--- config.mk ---
export PLATFORM = asap7
export DESIGN_NAME = alu_exec_stage
export DESIGN_NICKNAME = d
export VERILOG_FILES = /design/src/rtl/alu_exec_stage.sv
export SDC_FILE = /design/constraint.sdc
export NUM_CORES = 1
export LEC_CHECK = 0
export ABC_CLOCK_PERIOD_IN_PS = 670
export BUFFER_PORTS_ARGS = -buffer_cell BUFx2_ASAP7_75t_R
export CAP_MARGIN = 20
export CORE_AREA = 2.5 2.5 27.6 27.8
export CORNER = TC
export CTS_CLUSTER_DIAMETER = 8
export CTS_CLUSTER_SIZE = 10
export DETAILED_ROUTE_END_ITERATION = 12
export DIE_AREA = 0 0 30.1 30.3
export GPL_TIMING_DRIVEN = 1
export HOLD_SLACK_MARGIN = 10.0
export PLACE_DENSITY = 0.42
export SLEW_MARGIN = 20
export SYNTH_ARGS = -nofsm -noshare
export SYNTH_HDL_FRONTEND = slang
export SYNTH_SLANG_ARGS = --single-unit
--- constraint.sdc ---
# times in ps, capacitances in fF
create_clock -name clk -period 670 [get_ports clk]
set_input_delay 67 -clock clk [delete_from_list [all_inputs] [get_ports clk]]
set_output_delay 67 -clock clk [all_outputs]
set_load 0.5 [all_outputs]
--- src/rtl/alu_exec_stage.sv ---
// ALU execute stage: add/sub and accumulator ops through a shared adder,
// with results queued in a 2-entry in-order output FIFO.

module addsub32 #(
    parameter int WIDTH = 32
) (
    input  logic [WIDTH-1:0] a,
    input  logic [WIDTH-1:0] b,
    input  logic             sub,
    output logic [WIDTH-1:0] s,
    output logic             co
);

    logic [WIDTH:0] sum;

    // Subtract as a + ~b + 1 so carry-out means "no borrow"
    assign sum = {1'b0, a}
               + {1'b0, b ^ {WIDTH{sub}}}
               + {{WIDTH{1'b0}}, sub};
    assign s   = sum[WIDTH-1:0];
    assign co  = sum[WIDTH];

endmodule

module alu_exec_stage #(
    parameter int WIDTH = 32
) (
    input  logic             clk,
    input  logic             rst_n,
    input  logic             in_valid,
    output logic             in_ready,
    input  logic [1:0]       in_op,
    input  logic [WIDTH-1:0] in_a,
    input  logic [WIDTH-1:0] in_b,
    input  logic             acc_clr,
    output logic             out_valid,
    input  logic             out_ready,
    output logic [WIDTH-1:0] out_s,
    output logic [3:0]       out_flags,
    output logic [WIDTH-1:0] acc_q
);

    localparam int M = WIDTH - 1;

    logic [1:0][WIDTH-1:0] mem_s_q, mem_s_d;
    logic [1:0][3:0]       mem_f_q, mem_f_d;
    logic [1:0]            count_q, count_d;
    logic                  wr_q, wr_d;
    logic                  rd_q, rd_d;
    logic                  in_ready_q, in_ready_d;
    logic [WIDTH-1:0]      acc_d;

    logic [WIDTH-1:0] acc_op;
    logic [WIDTH-1:0] op_a;
    logic [WIDTH-1:0] op_b;
    logic [WIDTH-1:0] add_s;
    logic             add_co;
    logic             ovf;
    logic [3:0]       flags;
    logic             push;
    logic             pop;

    // Select adder operands; a same-edge clear makes the acc operand zero
    always_comb begin
        acc_op = acc_clr ? '0 : acc_q;
        op_a   = in_op[1] ? acc_op : in_a;
        op_b   = in_op[1] ? in_a : in_b;
    end

    addsub32 #(
        .WIDTH(WIDTH)
    ) u_addsub (
        .a  (op_a),
        .b  (op_b),
        .sub(in_op[0]),
        .s  (add_s),
        .co (add_co)
    );

    // Flags: signed overflow depends on add/sub operand sign agreement
    always_comb begin
        if (in_op[0]) begin
            ovf = (op_a[M] != op_b[M]) && (add_s[M] != op_a[M]);
        end else begin
            ovf = (op_a[M] == op_b[M]) && (add_s[M] != op_a[M]);
        end
        flags = {add_s[M], (add_s == '0), add_co, ovf};
    end

    assign in_ready  = in_ready_q;
    assign out_valid = (count_q != 2'd0);
    assign out_s     = out_valid ? mem_s_q[rd_q] : '0;
    assign out_flags = out_valid ? mem_f_q[rd_q] : 4'd0;
    assign push      = in_valid & in_ready_q;
    assign pop       = out_valid & out_ready;

    // Next-state for FIFO, accumulator and registered ready
    always_comb begin
        mem_s_d = mem_s_q;
        mem_f_d = mem_f_q;
        wr_d    = wr_q;
        rd_d    = rd_q;
        acc_d   = acc_q;
        if (push) begin
            mem_s_d[wr_q] = add_s;
            mem_f_d[wr_q] = flags;
            wr_d          = ~wr_q;
        end
        if (pop) begin
            rd_d = ~rd_q;
        end
        count_d = count_q + {1'b0, push} - {1'b0, pop};
        if (push && in_op[1]) begin
            acc_d = add_s;
        end else if (acc_clr) begin
            acc_d = '0;
        end
        in_ready_d = (count_d < 2'd2);
    end

    // State registers with synchronous active-low reset
    always_ff @(posedge clk) begin
        if (!rst_n) begin
            mem_s_q    <= '0;
            mem_f_q    <= '0;
            count_q    <= 2'd0;
            wr_q       <= 1'b0;
            rd_q       <= 1'b0;
            acc_q      <= '0;
            in_ready_q <= 1'b0;
        end else begin
            mem_s_q    <= mem_s_d;
            mem_f_q    <= mem_f_d;
            count_q    <= count_d;
            wr_q       <= wr_d;
            rd_q       <= rd_d;
            acc_q      <= acc_d;
            in_ready_q <= in_ready_d;
        end
    end

endmodule
# After elaboration in Yosys (flattened, before gate mapping)
# Index checks and enable logic that the tools add are counted.
dict set report word_totals {
  word_cells 48
  ff_bits 109
  out_inout_bits 70
  in_bits 71
}
dict set report op_classes {
  eq_ne 3
  n_mux 17
  n_lt_le_gt_ge 4
  n_reduce_logical 6
  n_bitwise 5
  add_sub_neg 4
}
# operator count
set op_table {}
lappend op_table {{$mux W32} 8}
lappend op_table {{$bwmux W64} 1}
lappend op_table {{$add A32 B32 Y33} 1}
lappend op_table {{$add A33 B1 Y33} 1}
lappend op_table {{$demux W32 S1} 1}
lappend op_table {{$logic_not A32 Y1} 1}
lappend op_table {{$xor A32 B32 Y32} 1}
lappend op_table {{$mux W4} 4}
lappend op_table {{$bwmux W8} 1}
lappend op_table {{$demux W4 S1} 1}
lappend op_table {{$logic_and A1 B1 Y1} 4}
lappend op_table {{$lt A1 B2 Y1 const B} 2}
lappend op_table {{$add A2 B1 Y2} 1}
lappend op_table {{$and A1 B1 Y1} 2}
lappend op_table {{$lt A2 B2 Y1 const B} 1}
lappend op_table {{$ne A1 B1 Y1} 2}
lappend op_table {{$not A1 Y1} 2}
lappend op_table {{$reduce_bool A2 Y1} 1}
lappend op_table {{$sub A2 B1 Y2} 1}
lappend op_table {{$eq A1 B1 Y1} 1}
lappend op_table {{$ge A1 B1 Y1 const B} 1}
lappend op_table {{$mux W1} 1}

# Logic depth before layout (Yosys ltp)
# Gate-level depths: netlist of the first run.
dict set report logic_depth {
  depth_word 8
  depth_mapped 17
  mapped_depth_nobuf 15
}

# Cells and area by module
# Synthesis of the first run repeated with hierarchy kept, for this count alone.
dict set report hier_totals {
  cells_unflattened 1215
  area_unflattened_um2 142.417
}
# module area_per_inst_um2 instances seq_area_each_um2 cells_each
set modules_own_cells {}
lappend modules_own_cells {alu_exec_stage 83.791 1 31.201 687}
lappend modules_own_cells {addsub32 58.626 1 0.000 528}

# Least setup slack after synthesis of the first run
# OpenSTA, ideal clock, no wires.
dict set report synth_path {
  path_kind {input port to flip-flop}
  startpoint {input in_op[0]}
  endpoint {register mem_f_q[6] in the netlist's numbering}
  path_stages 17
  required_time_ps 648.5
  setup_slack_ps 123.2
  t_arrival_ps 525.3
  path_buffers 2
  cell_sequence {BUFx12f INVx2 AO21x1 AO221x1 BUFx2 FAx1 INVx1 AND3x1 AOI221x1 AO32x1 AO221x2 AO21x1 AO221x1 XOR2x2 OR4x1 OR4x1 OAI21x1}
}
dict set report synth_via {
  elab_chain_cells 5
}
# item line
set synth_lines {}
lappend synth_lines {{start: declaration} 32} ;# input logic [1:0] in_op,
lappend synth_lines {{$xor A32 B32 Y32} 18} ;# + {1'b0, b ^ {WIDTH{sub}}}
lappend synth_lines {{$add A32 B32 Y33} 18}
lappend synth_lines {{$add A33 B1 Y33 (*)} 19} ;# + {{WIDTH{1'b0}}, sub};
lappend synth_lines {{$logic_not A32 Y1 (*)} 87} ;# flags = {add_s[M], (add_s == '0), add_co, ovf};
lappend synth_lines {{$bwmux W8 (*)} 106} ;# mem_f_d[wr_q] = flags;
lappend synth_lines {{end signal: assignment} 133} ;# mem_f_q <= mem_f_d;
lappend synth_lines {{end: declaration} 46} ;# logic [1:0][3:0] mem_f_q, mem_f_d;
# Every way passes the cells marked *; elsewhere a longest branch is shown, timed or not.
# A chain may end at the register's enable or synchronous reset.

# Final worst setup path of the first run
dict set report layout_path {
  startpoint {input in_op[1]}
  endpoint {register mem_f_q[6] in the netlist's numbering}
}
dict set report layout_via {
  elab_chain_cells 6
}
# item line
set layout_lines {}
lappend layout_lines {{$mux W32} 67} ;# op_b = in_op[1] ? in_a : in_b;
lappend layout_lines {{$xor A32 B32 Y32} 18}
lappend layout_lines {{$add A32 B32 Y33 (*)} 18}
lappend layout_lines {{$add A33 B1 Y33 (*)} 19}
lappend layout_lines {{$logic_not A32 Y1 (*)} 87}
lappend layout_lines {{$bwmux W8 (*)} 106}
# Marks and branches as above.

==> results of run 1 <==
==> area by class of cell <==
class / count / area [µm²]
Fill cell: 2947 / 453
Multi-Input combinational cell: 1014 / 112
Sequential cell: 107 / 31.2
Timing Repair Buffer: 163 / 12.5
Inverter: 125 / 5.54
Tap cell: 184 / 5.37
Clock buffer: 13 / 2.41
Clock inverter: 3 / 0.306
==> cell usage after synthesis (6+ instances only) <==
master / instances / share of area [%]
NAND2x1: 150 / 8.4
INVx1: 121 / 3.4
AO21x1: 114 / 6.4
OA211x2: 110 / 8.2
DFFHQNx1: 107 / 20
AND2x2: 94 / 5.3
XNOR2x2: 71 / 7.3
BUFx2: 64 / 3.0
NOR2x1: 64 / 3.6
OR3x1: 60 / 3.4
AND3x1: 32 / 1.8
OA21x2: 31 / 2.0
XOR2x2: 28 / 2.9
OAI21x1: 26 / 1.9
OR2x2: 25 / 1.4
AOI22x1: 21 / 2.0
NAND3x1: 21 / 2.2
AO32x1: 20 / 1.5
AOI21x1: 19 / 1.4
MAJx2: 17 / 1.4
OAI22x1: 17 / 1.6
XNOR2x1: 17 / 1.9
OR4x1: 15 / 0.98
AOI211x1: 9 / 1.0
AND4x1: 7 / 0.46
AND5x1: 7 / 0.52
BUFx3: 6 / 0.34
==> layer usage <==
layer	track usage [%]	vias up	part of all wire [%]
M1	-	4786	-
M2	16.0	7030	48
M3	10.4	494	41
M4	1.92	78	7.5
M5	1.53	0	3.2
M6	0	0	0
M7	0	-	0
==> flip-flops by register name (all words and copies together), names as in the netlist <==
name and flops:
count_q 2, in_ready 1, acc_q 32, mem_f_q 6
wr_q 1, mem_s_q 64, rd_q 1
==> tightest hold or removal path, stage by stage <==
cell	delay, ps
BUFx2	19
AOI21x1	11
OA21x2	23
==> cell families (layout without fill, tap and decap cells) <==
| group | after synthesis | count (layout) | share of synthesized area, % |
|---|---|---|---|
| and+or+nand+nor | 481 | 481 | 28.6 |
| AOI/OAI and AO/OA | 398 | 398 | 29.5 |
| buffers and inverters | 206 | 304 | 8.14 |
| xor gates and xnor gates | 117 | 117 | 12.2 |
| DFF | 107 | 107 | 20.1 |
| adders and majority gates | 18 | 18 | 1.56 |
==> final timing paths <==
check	from	end	slack (ps)	cells after the start
min reg2reg	mem_f_q[5]	mem_f_q[5]	52	1
max reg2reg	acc_q[0]	mem_f_q[6]	139	14
min	out_ready	rd_q	45	3
max	in_op[1]	mem_f_q[6]	98	14
==> report_power, final <==
| group | switching, mW | total [mW] | internal, mW |
|---|---|---|---|
| sequential | 0.00935 | 0.211 | 0.202 |
| clock | 0.0699 | 0.144 | 0.0739 |
| combinational | 0.150 | 0.271 | 0.122 |
| total | 0.229 | 0.626 | 0.397 |
==> placed cells by master, fill, tap and decap left out, types with 31 or more instances in the layout <==
master and instances:
AND3x1 32, BUFx2 140, NAND2x1 150, OR3x1 60, OA211x2 110, OA21x2 31, INVx1 121, DFFHQNx1 106
NOR2x1 64, XNOR2x2 71, AO21x1 114, AND2x2 94
==> through the flow <==
stage	util (%)	std cells	cell area [µm²]	setup slack [ps]	hold WS, ps
2_1_floorplan	-	1327	156	123	50.2
3_3_place_gp	26.7	1591	166	49.4	51.8
3_5_place_dp	26.7	1593	166	44.2	51.8
4_1_cts	27.2	1609	169	102	41.0
5_1_grt	27.2	1609	169	81.4	41.1
6_report	27.2	1609	169	98.0	44.6
==> flow_summary.json, run 1 <==
{
  "status": "complete, no violations",
  "power.leakage_nw": 145,
  "path_buf_inv": 3,
  "path_common_cell": "OA211x2",
  "initial_cell_density_of_the_core_pct": 25.0,
  "drt-m2-wl_mm": 2.31,
  "inserted_clock_buffers": 9,
  "drc": 0,
  "endpoint_arrival_time_on_the_critical_path_ps": 611,
  "floorplan.rows": 92,
  "postSynth.topFlopCell": "DFFHQNx1",
  "ctsHoldBuffers": 0,
  "clock-root-buffer": "BUFx8",
  "finalWirelength_mm": 4.81,
  "worst_max_slew_pin_slew_ps": 245,
  "postCtsResizedCells": 0,
  "layout-drive-gt1-share_pct": 40.5,
  "num-nets-final": 1492,
  "maxSlewHeadroom_pct": 23.5,
  "ctsLongestPathBuffers": 2,
  "die_h_um": 30.3,
  "dr.first_iter.drc_count": 213,
  "post_cts.repair.setup_buffers": 0,
  "via_to_cell_ratio": 7.70,
  "diodes": 0,
  "cp_slowest_cell": "BUFx3",
  "power_density_nw_per_um2": 3710,
  "ordered_list_of_cells_on_the_worst_path": "BUFx2 > INVx3 > BUFx3 > OR4x1 > OA211x2 > OR3x1 > OA211x2 > OR3x1 > OA211x2 > OA21x2 > XNOR2x1 > OR5x1 > OR4x1 > OAI21x1",
  "ant_nets": 0,
  "finalCritPeriodShare_pct": 85.4,
  "cts_tree": "done",
  "htree_num_levels": 3,
  "finClkSkew_ps": 4.75,
  "hold_violations": 0,
  "post_synth.cell_area_avg_um2": 0.117,
  "postSynth.asyncResetShare_pct": 0,
  "hold_path_class": "primary input to register",
  "gp_routability_congestion": 0.557,
  "postSynthNetCount": 1399,
  "first_global_vias": 10810,
  "syn2layout_area_growth_pct": 8.67,
  "ir_drop_v": 0.00167,
  "critPathLaunchType": "primary input",
  "clk_pin_slew_worst_paths_ps": 20,
  "synthesis.instances": 1327,
  "fp.coreArea_um2": 622,
  "setup_viol_count_final": 0,
  "grt_pass1_wl_mm": 6.86,
  "fp.dieW_um": 30.1,
  "cp_top_family": "simple AND/OR/NAND/NOR gates",
  "design.die.area_um2": 912,
  "port_buffer_count": 140,
  "detailroute.wirelength.m3_mm": 1.99,
  "design_power_total_mw": 0.626,
  "detailed_router_iteration_count_before_antenna_repair": 4,
  "pin_count": 141,
  "maximum_number_of_pins_on_one_net_before_global_route_repair": 81,
  "grtUsageTotal_pct": 6.10,
  "critical_path_class": "primary input to register",
  "detailroute.via_count": 12388,
  "period_minus_slack_ps": 572,
  "final_max_slew_viol_count": 0,
  "timing.max_cap.violations": 0,
  "globalRouteOverflowTotal": 0,
  "cp-end-kind": "register",
  "finalSetupTns_ps": 0,
  "dp_hpwl_mm": 3.90,
  "ys.warnings.count": 1,
  "flop_and_latch_count_out_of_synthesis": 107,
  "yosysSeqAreaShare_pct": 20.1,
  "rsz0062_at_grt": "false",
  "slowest_delay_ps": 61,
  "m4WireLength_um": 361,
  "fmax_mhz": 1750,
  "crit_path_max_fanout": 39,
  "mapped_cell_area_um2": 156,
  "worst_skew_pair.late_latency_ps": 59,
  "synth_cell_type_count": 46,
  "cts.sink_count": 107,
  "wl_per_cell_um": 2.99,
  "cp.required_ps": 709
}
Note: power is estimated with default switching activity, not from simulation.
==> run 2: changes to the inputs <==
- PLACE_DENSITY: 0.42 -> not set
==> flow_summary.json, run 2 (synthesis gave the netlist of run 1 again) <==
{
  "reg.largest.list": "mem_s_q x64, acc_q x32, mem_f_q x6",
  "fin_worst_hold_slack_ps": 46.3,
  "cp-end-kind": "register",
  "hold_path_class": "primary input to register",
  "diodes": 0,
  "syn2layout_area_growth_pct": 8.47,
  "rsz0062_at_grt": "false",
  "drt-m2-wl_mm": 1.86,
  "reg_to_reg_critical_path_endpoint": "mem_f_q[6]",
  "via_to_cell_ratio": 7.56,
  "internal_power_mw": 0.388,
  "design_power_total_mw": 0.610,
  "port_buffer_count": 140,
  "postCtsResizedCells": 0,
  "r2r_start": "acc_q[0]",
  "finalWirelength_mm": 4.49,
  "mostFrequentLayoutCell": "NAND2x1",
  "die_h_um": 30.3,
  "wl_per_cell_um": 2.79,
  "timing.max_cap.violations": 0,
  "cts.sink_count": 107,
  "max_flop_register": "mem_s_q",
  "maxSlewHeadroom_pct": 23.1,
  "final_cell_mix": "150 x NAND2x1, 139 x BUFx2, 121 x INVx1, 114 x AO21x1, 110 x OA211x2",
  "clk_pin_slew_worst_paths_ps": 20,
  "dr.first_iter.drc_count": 287,
  "ant_nets": 0,
  "ir_drop_v": 0.00149,
  "crit_path_max_fanout": 48,
  "pin_count": 141,
  "post-route-worst-setup-slack_ps": 98.8,
  "worst_skew_pair.late_latency_ps": 58,
  "fp.dieW_um": 30.1,
  "finalSetupTns_ps": 0,
  "power_frac_clock_pct": 21.5,
  "reg2reg_setup_slack_ps": 138,
  "power_density_nw_per_um2": 3620,
  "min_delay_path_depth": 3,
  "post_cts.repair.setup_buffers": 0,
  "initial_cell_density_of_the_core_pct": 25.0,
  "hold-path-endpoint": "rd_q",
  "cp.required_ps": 709,
  "setup_viol_count_final": 0,
  "clock-root-buffer": "BUFx8",
  "detailroute.via_count": 12156,
  "finClkSkew_ps": 5.01,
  "multi_input_area_um2": 112,
  "layout.filler_cells": 2795,
  "status": "complete, no violations",
  "critPathLaunchType": "primary input",
  "period_minus_slack_ps": 571,
  "layout-drive-gt1-share_pct": 40.4,
  "dp_slack_ps": 61.9,
  "largest_reg_flops": 64,
  "first_global_vias": 10757,
  "grtUsageTotal_pct": 5.67,
  "design.die.area_um2": 912,
  "finalCritPeriodShare_pct": 85.3,
  "power.switching_mw": 0.222,
  "power.leakage_nw": 145,
  "num-nets-final": 1490,
  "ctsLongestPathBuffers": 2,
  "htree_num_levels": 3,
  "final_max_slew_viol_count": 0,
  "critical_path_class": "primary input to register",
  "detailed_router_iteration_count_before_antenna_repair": 4,
  "gp_routability_congestion": 0.582,
  "grt_pass1_wl_mm": 6.49,
  "worst-r2r-cell-count": 14,
  "inserted_clock_buffers": 9,
  "switching_share_pct": 36.4,
  "cts_tree": "done",
  "hold_violations": 0,
  "detailroute.wirelength.m3_mm": 1.89,
  "endpoint_arrival_time_on_the_critical_path_ps": 610,
  "worst_hold_startpoint": "out_ready",
  "fp.coreArea_um2": 622,
  "placedCellCount": 1589,
  "dp_hpwl_mm": 3.69,
  "layout.cells.non_filler": 1607,
  "floorplan.rows": 92,
  "maximum_number_of_pins_on_one_net_before_global_route_repair": 73,
  "globalRouteOverflowTotal": 0,
  "ctsHoldBuffers": 0,
  "power_frac_comb_pct": 43.8,
  "worst_max_slew_pin_slew_ps": 246,
  "drc": 0,
  "seq_power_share_pct": 34.7,
  "m4WireLength_um": 552,
  "fmax_mhz": 1750,
  "seqCellArea_um2": 31.2
}
[run 2: power groups by stage]
stage | Sequential, mW | Combinational (mW) | Clock, mW
finish | 0.211 | 0.267 | 0.131
global route | 0.212 | 0.280 | 0.137
CTS | 0.212 | 0.267 | 0.132
detailed placement | 0.219 | 0.267 | 0
global placement | 0.219 | 0.265 | 0
floorplan | 0.216 | 0.224 | 0
[run 2: metrics by stage]
step           util, %  instance area, µm²
2_1_floorplan        -                 156
3_3_place_gp      26.7                 166
3_5_place_dp      26.7                 166
4_1_cts           27.1                 168
5_1_grt           27.1                 169
6_report          27.1                 169
[run 2: how the worst max path moves through the flow]
stage / start / endpoint / cells after the start / slack, ps
2_1_floorplan: in_op[0] / mem_f_q[6] / 17 / 123
3_3_place_gp: in_op[1] / mem_f_q[6] / 15 / 66
3_5_place_dp: in_op[1] / mem_f_q[6] / 15 / 62
4_1_cts: in_op[1] / mem_f_q[6] / 15 / 119
5_1_grt: in_op[1] / mem_f_q[6] / 15 / 87
6_report: in_op[1] / mem_f_q[6] / 15 / 99
[run 2: layout make-up]
class                           count  area share, %
Multi-Input combinational cell   1014           66.2
Sequential cell                   107           18.5
Timing Repair Buffer              161           7.39
Inverter                          125           3.28
Tap cell                          184           3.18
Clock buffer                       12           1.24
Clock inverter                      4          0.216
[run 2: routing by layer]
metal  track usage (%)  up-vias
M7                   0        -
M6                   0        0
M5                1.67        2
M4                2.63       78
M3                9.99      663
M2                13.6     6631
M1                   -     4782
[run 2: critical path: stages]
cell and delay [ps]:
BUFx2 34, INVx3 20, BUFx10 33, BUFx10 48, NAND2x1 27, OA21x2 25
XOR2x2 36, AND2x2 32, AND5x1 48, AOI221x1 24, OA21x2 30, XNOR2x1 30
OR5x1 56, OR4x1 45, OAI21x1 10
==> run 3: changes to the inputs <==
- PLACE_DENSITY: not set -> 0.46
==> flow_summary.json, run 3 (synthesis gave the netlist of run 1 again) <==
{
  "gp_routability_congestion": 0.565,
  "globalRouteOverflowTotal": 0,
  "fmax_mhz": 1780,
  "finalCritPeriodShare_pct": 83.8,
  "power.leakage_nw": 144,
  "drc": 0,
  "internal_power_mw": 0.377,
  "final_cell_mix": "150 x NAND2x1, 139 x BUFx2, 121 x INVx1, 114 x AO21x1, 110 x OA211x2",
  "rsz0062_at_grt": "false",
  "ctsLongestPathBuffers": 2,
  "cp.required_ps": 710,
  "dr.first_iter.drc_count": 217,
  "startpoint": "in_op[1]",
  "first_global_vias": 10777,
  "postCtsResizedCells": 0,
  "layout.filler_cells": 2927,
  "critical_path.endpoint": "mem_f_q[6]",
  "fp.coreArea_um2": 622,
  "cts_tree": "done",
  "maxSlewHeadroom_pct": 22.4,
  "worst-r2r-cell-count": 14,
  "reg2reg_setup_slack_ps": 131,
  "inserted_clock_buffers": 9,
  "critPathLaunchType": "primary input",
  "endpoint_arrival_time_on_the_critical_path_ps": 601,
  "period_minus_slack_ps": 561,
  "port_buffer_count": 140,
  "power_density_nw_per_um2": 3600,
  "via_to_cell_ratio": 7.69,
  "mostFrequentLayoutCell": "NAND2x1",
  "worst_skew_pair.late_latency_ps": 58,
  "num-nets-final": 1490,
  "die_h_um": 30.3,
  "ir_drop_v": 0.00131,
  "ant_nets": 0,
  "cts.sink_count": 107,
  "r2r_start": "acc_q[0]",
  "htree_num_levels": 3,
  "grt_pass1_wl_mm": 6.79,
  "timing.max_cap.violations": 0,
  "power_frac_clock_pct": 20.7,
  "hold_violations": 0,
  "seq_power_share_pct": 34.9,
  "diodes": 0,
  "critical_path_class": "primary input to register",
  "cp-end-kind": "register",
  "finClkSkew_ps": 4.49,
  "clock-root-buffer": "BUFx8",
  "layout-drive-gt1-share_pct": 40.4,
  "floorplan.rows": 92,
  "dp_hpwl_mm": 3.85,
  "largest_reg_flops": 64,
  "initial_cell_density_of_the_core_pct": 25.0,
  "syn2layout_area_growth_pct": 8.44,
  "finalSetupTns_ps": 0,
  "maximum_number_of_pins_on_one_net_before_global_route_repair": 69,
  "crit_path_max_fanout": 50,
  "reg.largest.list": "mem_s_q x64, acc_q x32, mem_f_q x6",
  "pin_count": 141,
  "hold_path_class": "primary input to register",
  "setup_viol_count_final": 0,
  "max_flop_register": "mem_s_q",
  "power_frac_comb_pct": 44.5,
  "detailroute.via_count": 12351,
  "finalWirelength_mm": 4.73,
  "worst_max_slew_pin_slew_ps": 248,
  "wl_per_cell_um": 2.95,
  "status": "complete, no violations",
  "post_cts.repair.setup_buffers": 0,
  "power.switching_mw": 0.229,
  "fin_worst_hold_slack_ps": 46.5,
  "clk_pin_slew_worst_paths_ps": 20,
  "design.die.area_um2": 912,
  "grtUsageTotal_pct": 6.00,
  "fp.dieW_um": 30.1,
  "detailed_router_iteration_count_before_antenna_repair": 4,
  "switching_share_pct": 37.8,
  "final_max_slew_viol_count": 0,
  "reg_to_reg_critical_path_endpoint": "mem_f_q[6]",
  "ctsHoldBuffers": 0,
  "design_power_total_mw": 0.607
}
==> run 3: cell types whose count changed in the layout (fill, tap and decap cells not counted) <==
cell | before | now
CKINVDCx5p33 | 0 | 1
BUFx6f | 3 | 4
BUFx10 | 4 | 1
INVx5 | 1 | 2
==> run 3: worst min-delay path by stage <==
stage / start / to / slack, ps / cells after the start
after global placement: mem_s_q[34] / mem_s_q[34] / 52 / 1
after CTS: out_ready / rd_q / 44 / 3
after floorplan: mem_f_q[6] / mem_f_q[6] / 50 / 1
after global routing: out_ready / rd_q / 46 / 3
after detailed placement: mem_f_q[6] / mem_f_q[6] / 52 / 1
final: out_ready / rd_q / 47 / 3
==> run 3: cell type report <==
cell class	instances	area, µm²	share of cell area (%)
clock buffer	10	1.69	1.00
clock inverter	6	0.787	0.467
inverter	125	5.54	3.28
multi-input combinational	1014	112	66.2
sequential	107	31.2	18.5
tap	184	5.37	3.18
timing repair buffer	161	12.4	7.35
==> run 3: through the flow <==
stage          util [%]  setup WS, ps  cells  cell area [µm²]
2_1_floorplan         -           123   1327              156
3_3_place_gp       26.7          66.8   1589              166
3_5_place_dp       26.7          62.3   1589              166
4_1_cts            27.1           119   1605              168
5_1_grt            27.1          91.2   1607              169
6_report           27.1           109   1607              169
==> run 3: per-layer routing <==
layer	global-route usage [%]	routed length, µm	vias up
M7	0	0	-
M1	-	-	4781
M2	15.3	2160	6877
M3	10.4	1970	606
M5	1.56	171	0
M4	2.17	428	87
M6	0	0	0
==> run 3: power by group through the flow <==
stage	Sequential, mW	Clock [mW]	Combinational [mW]
3_5_place_dp	0.219	0	0.270
5_1_grt	0.212	0.132	0.284
2_1_floorplan	0.216	0	0.224
6_report	0.211	0.125	0.270
3_3_place_gp	0.219	0	0.270
4_1_cts	0.212	0.127	0.270
==> run 3: worst max-delay path, cell delays in order <==
cell	delay (ps)
BUFx2	34
INVx3	20
BUFx10	34
BUFx6f	43
OR4x1	47
OA211x2	37
OR3x1	30
OA211x2	44
OR3x1	30
OA211x2	35
OA21x2	22
XNOR2x1	25
OR5x1	47
OR4x1	44
OAI21x1	10
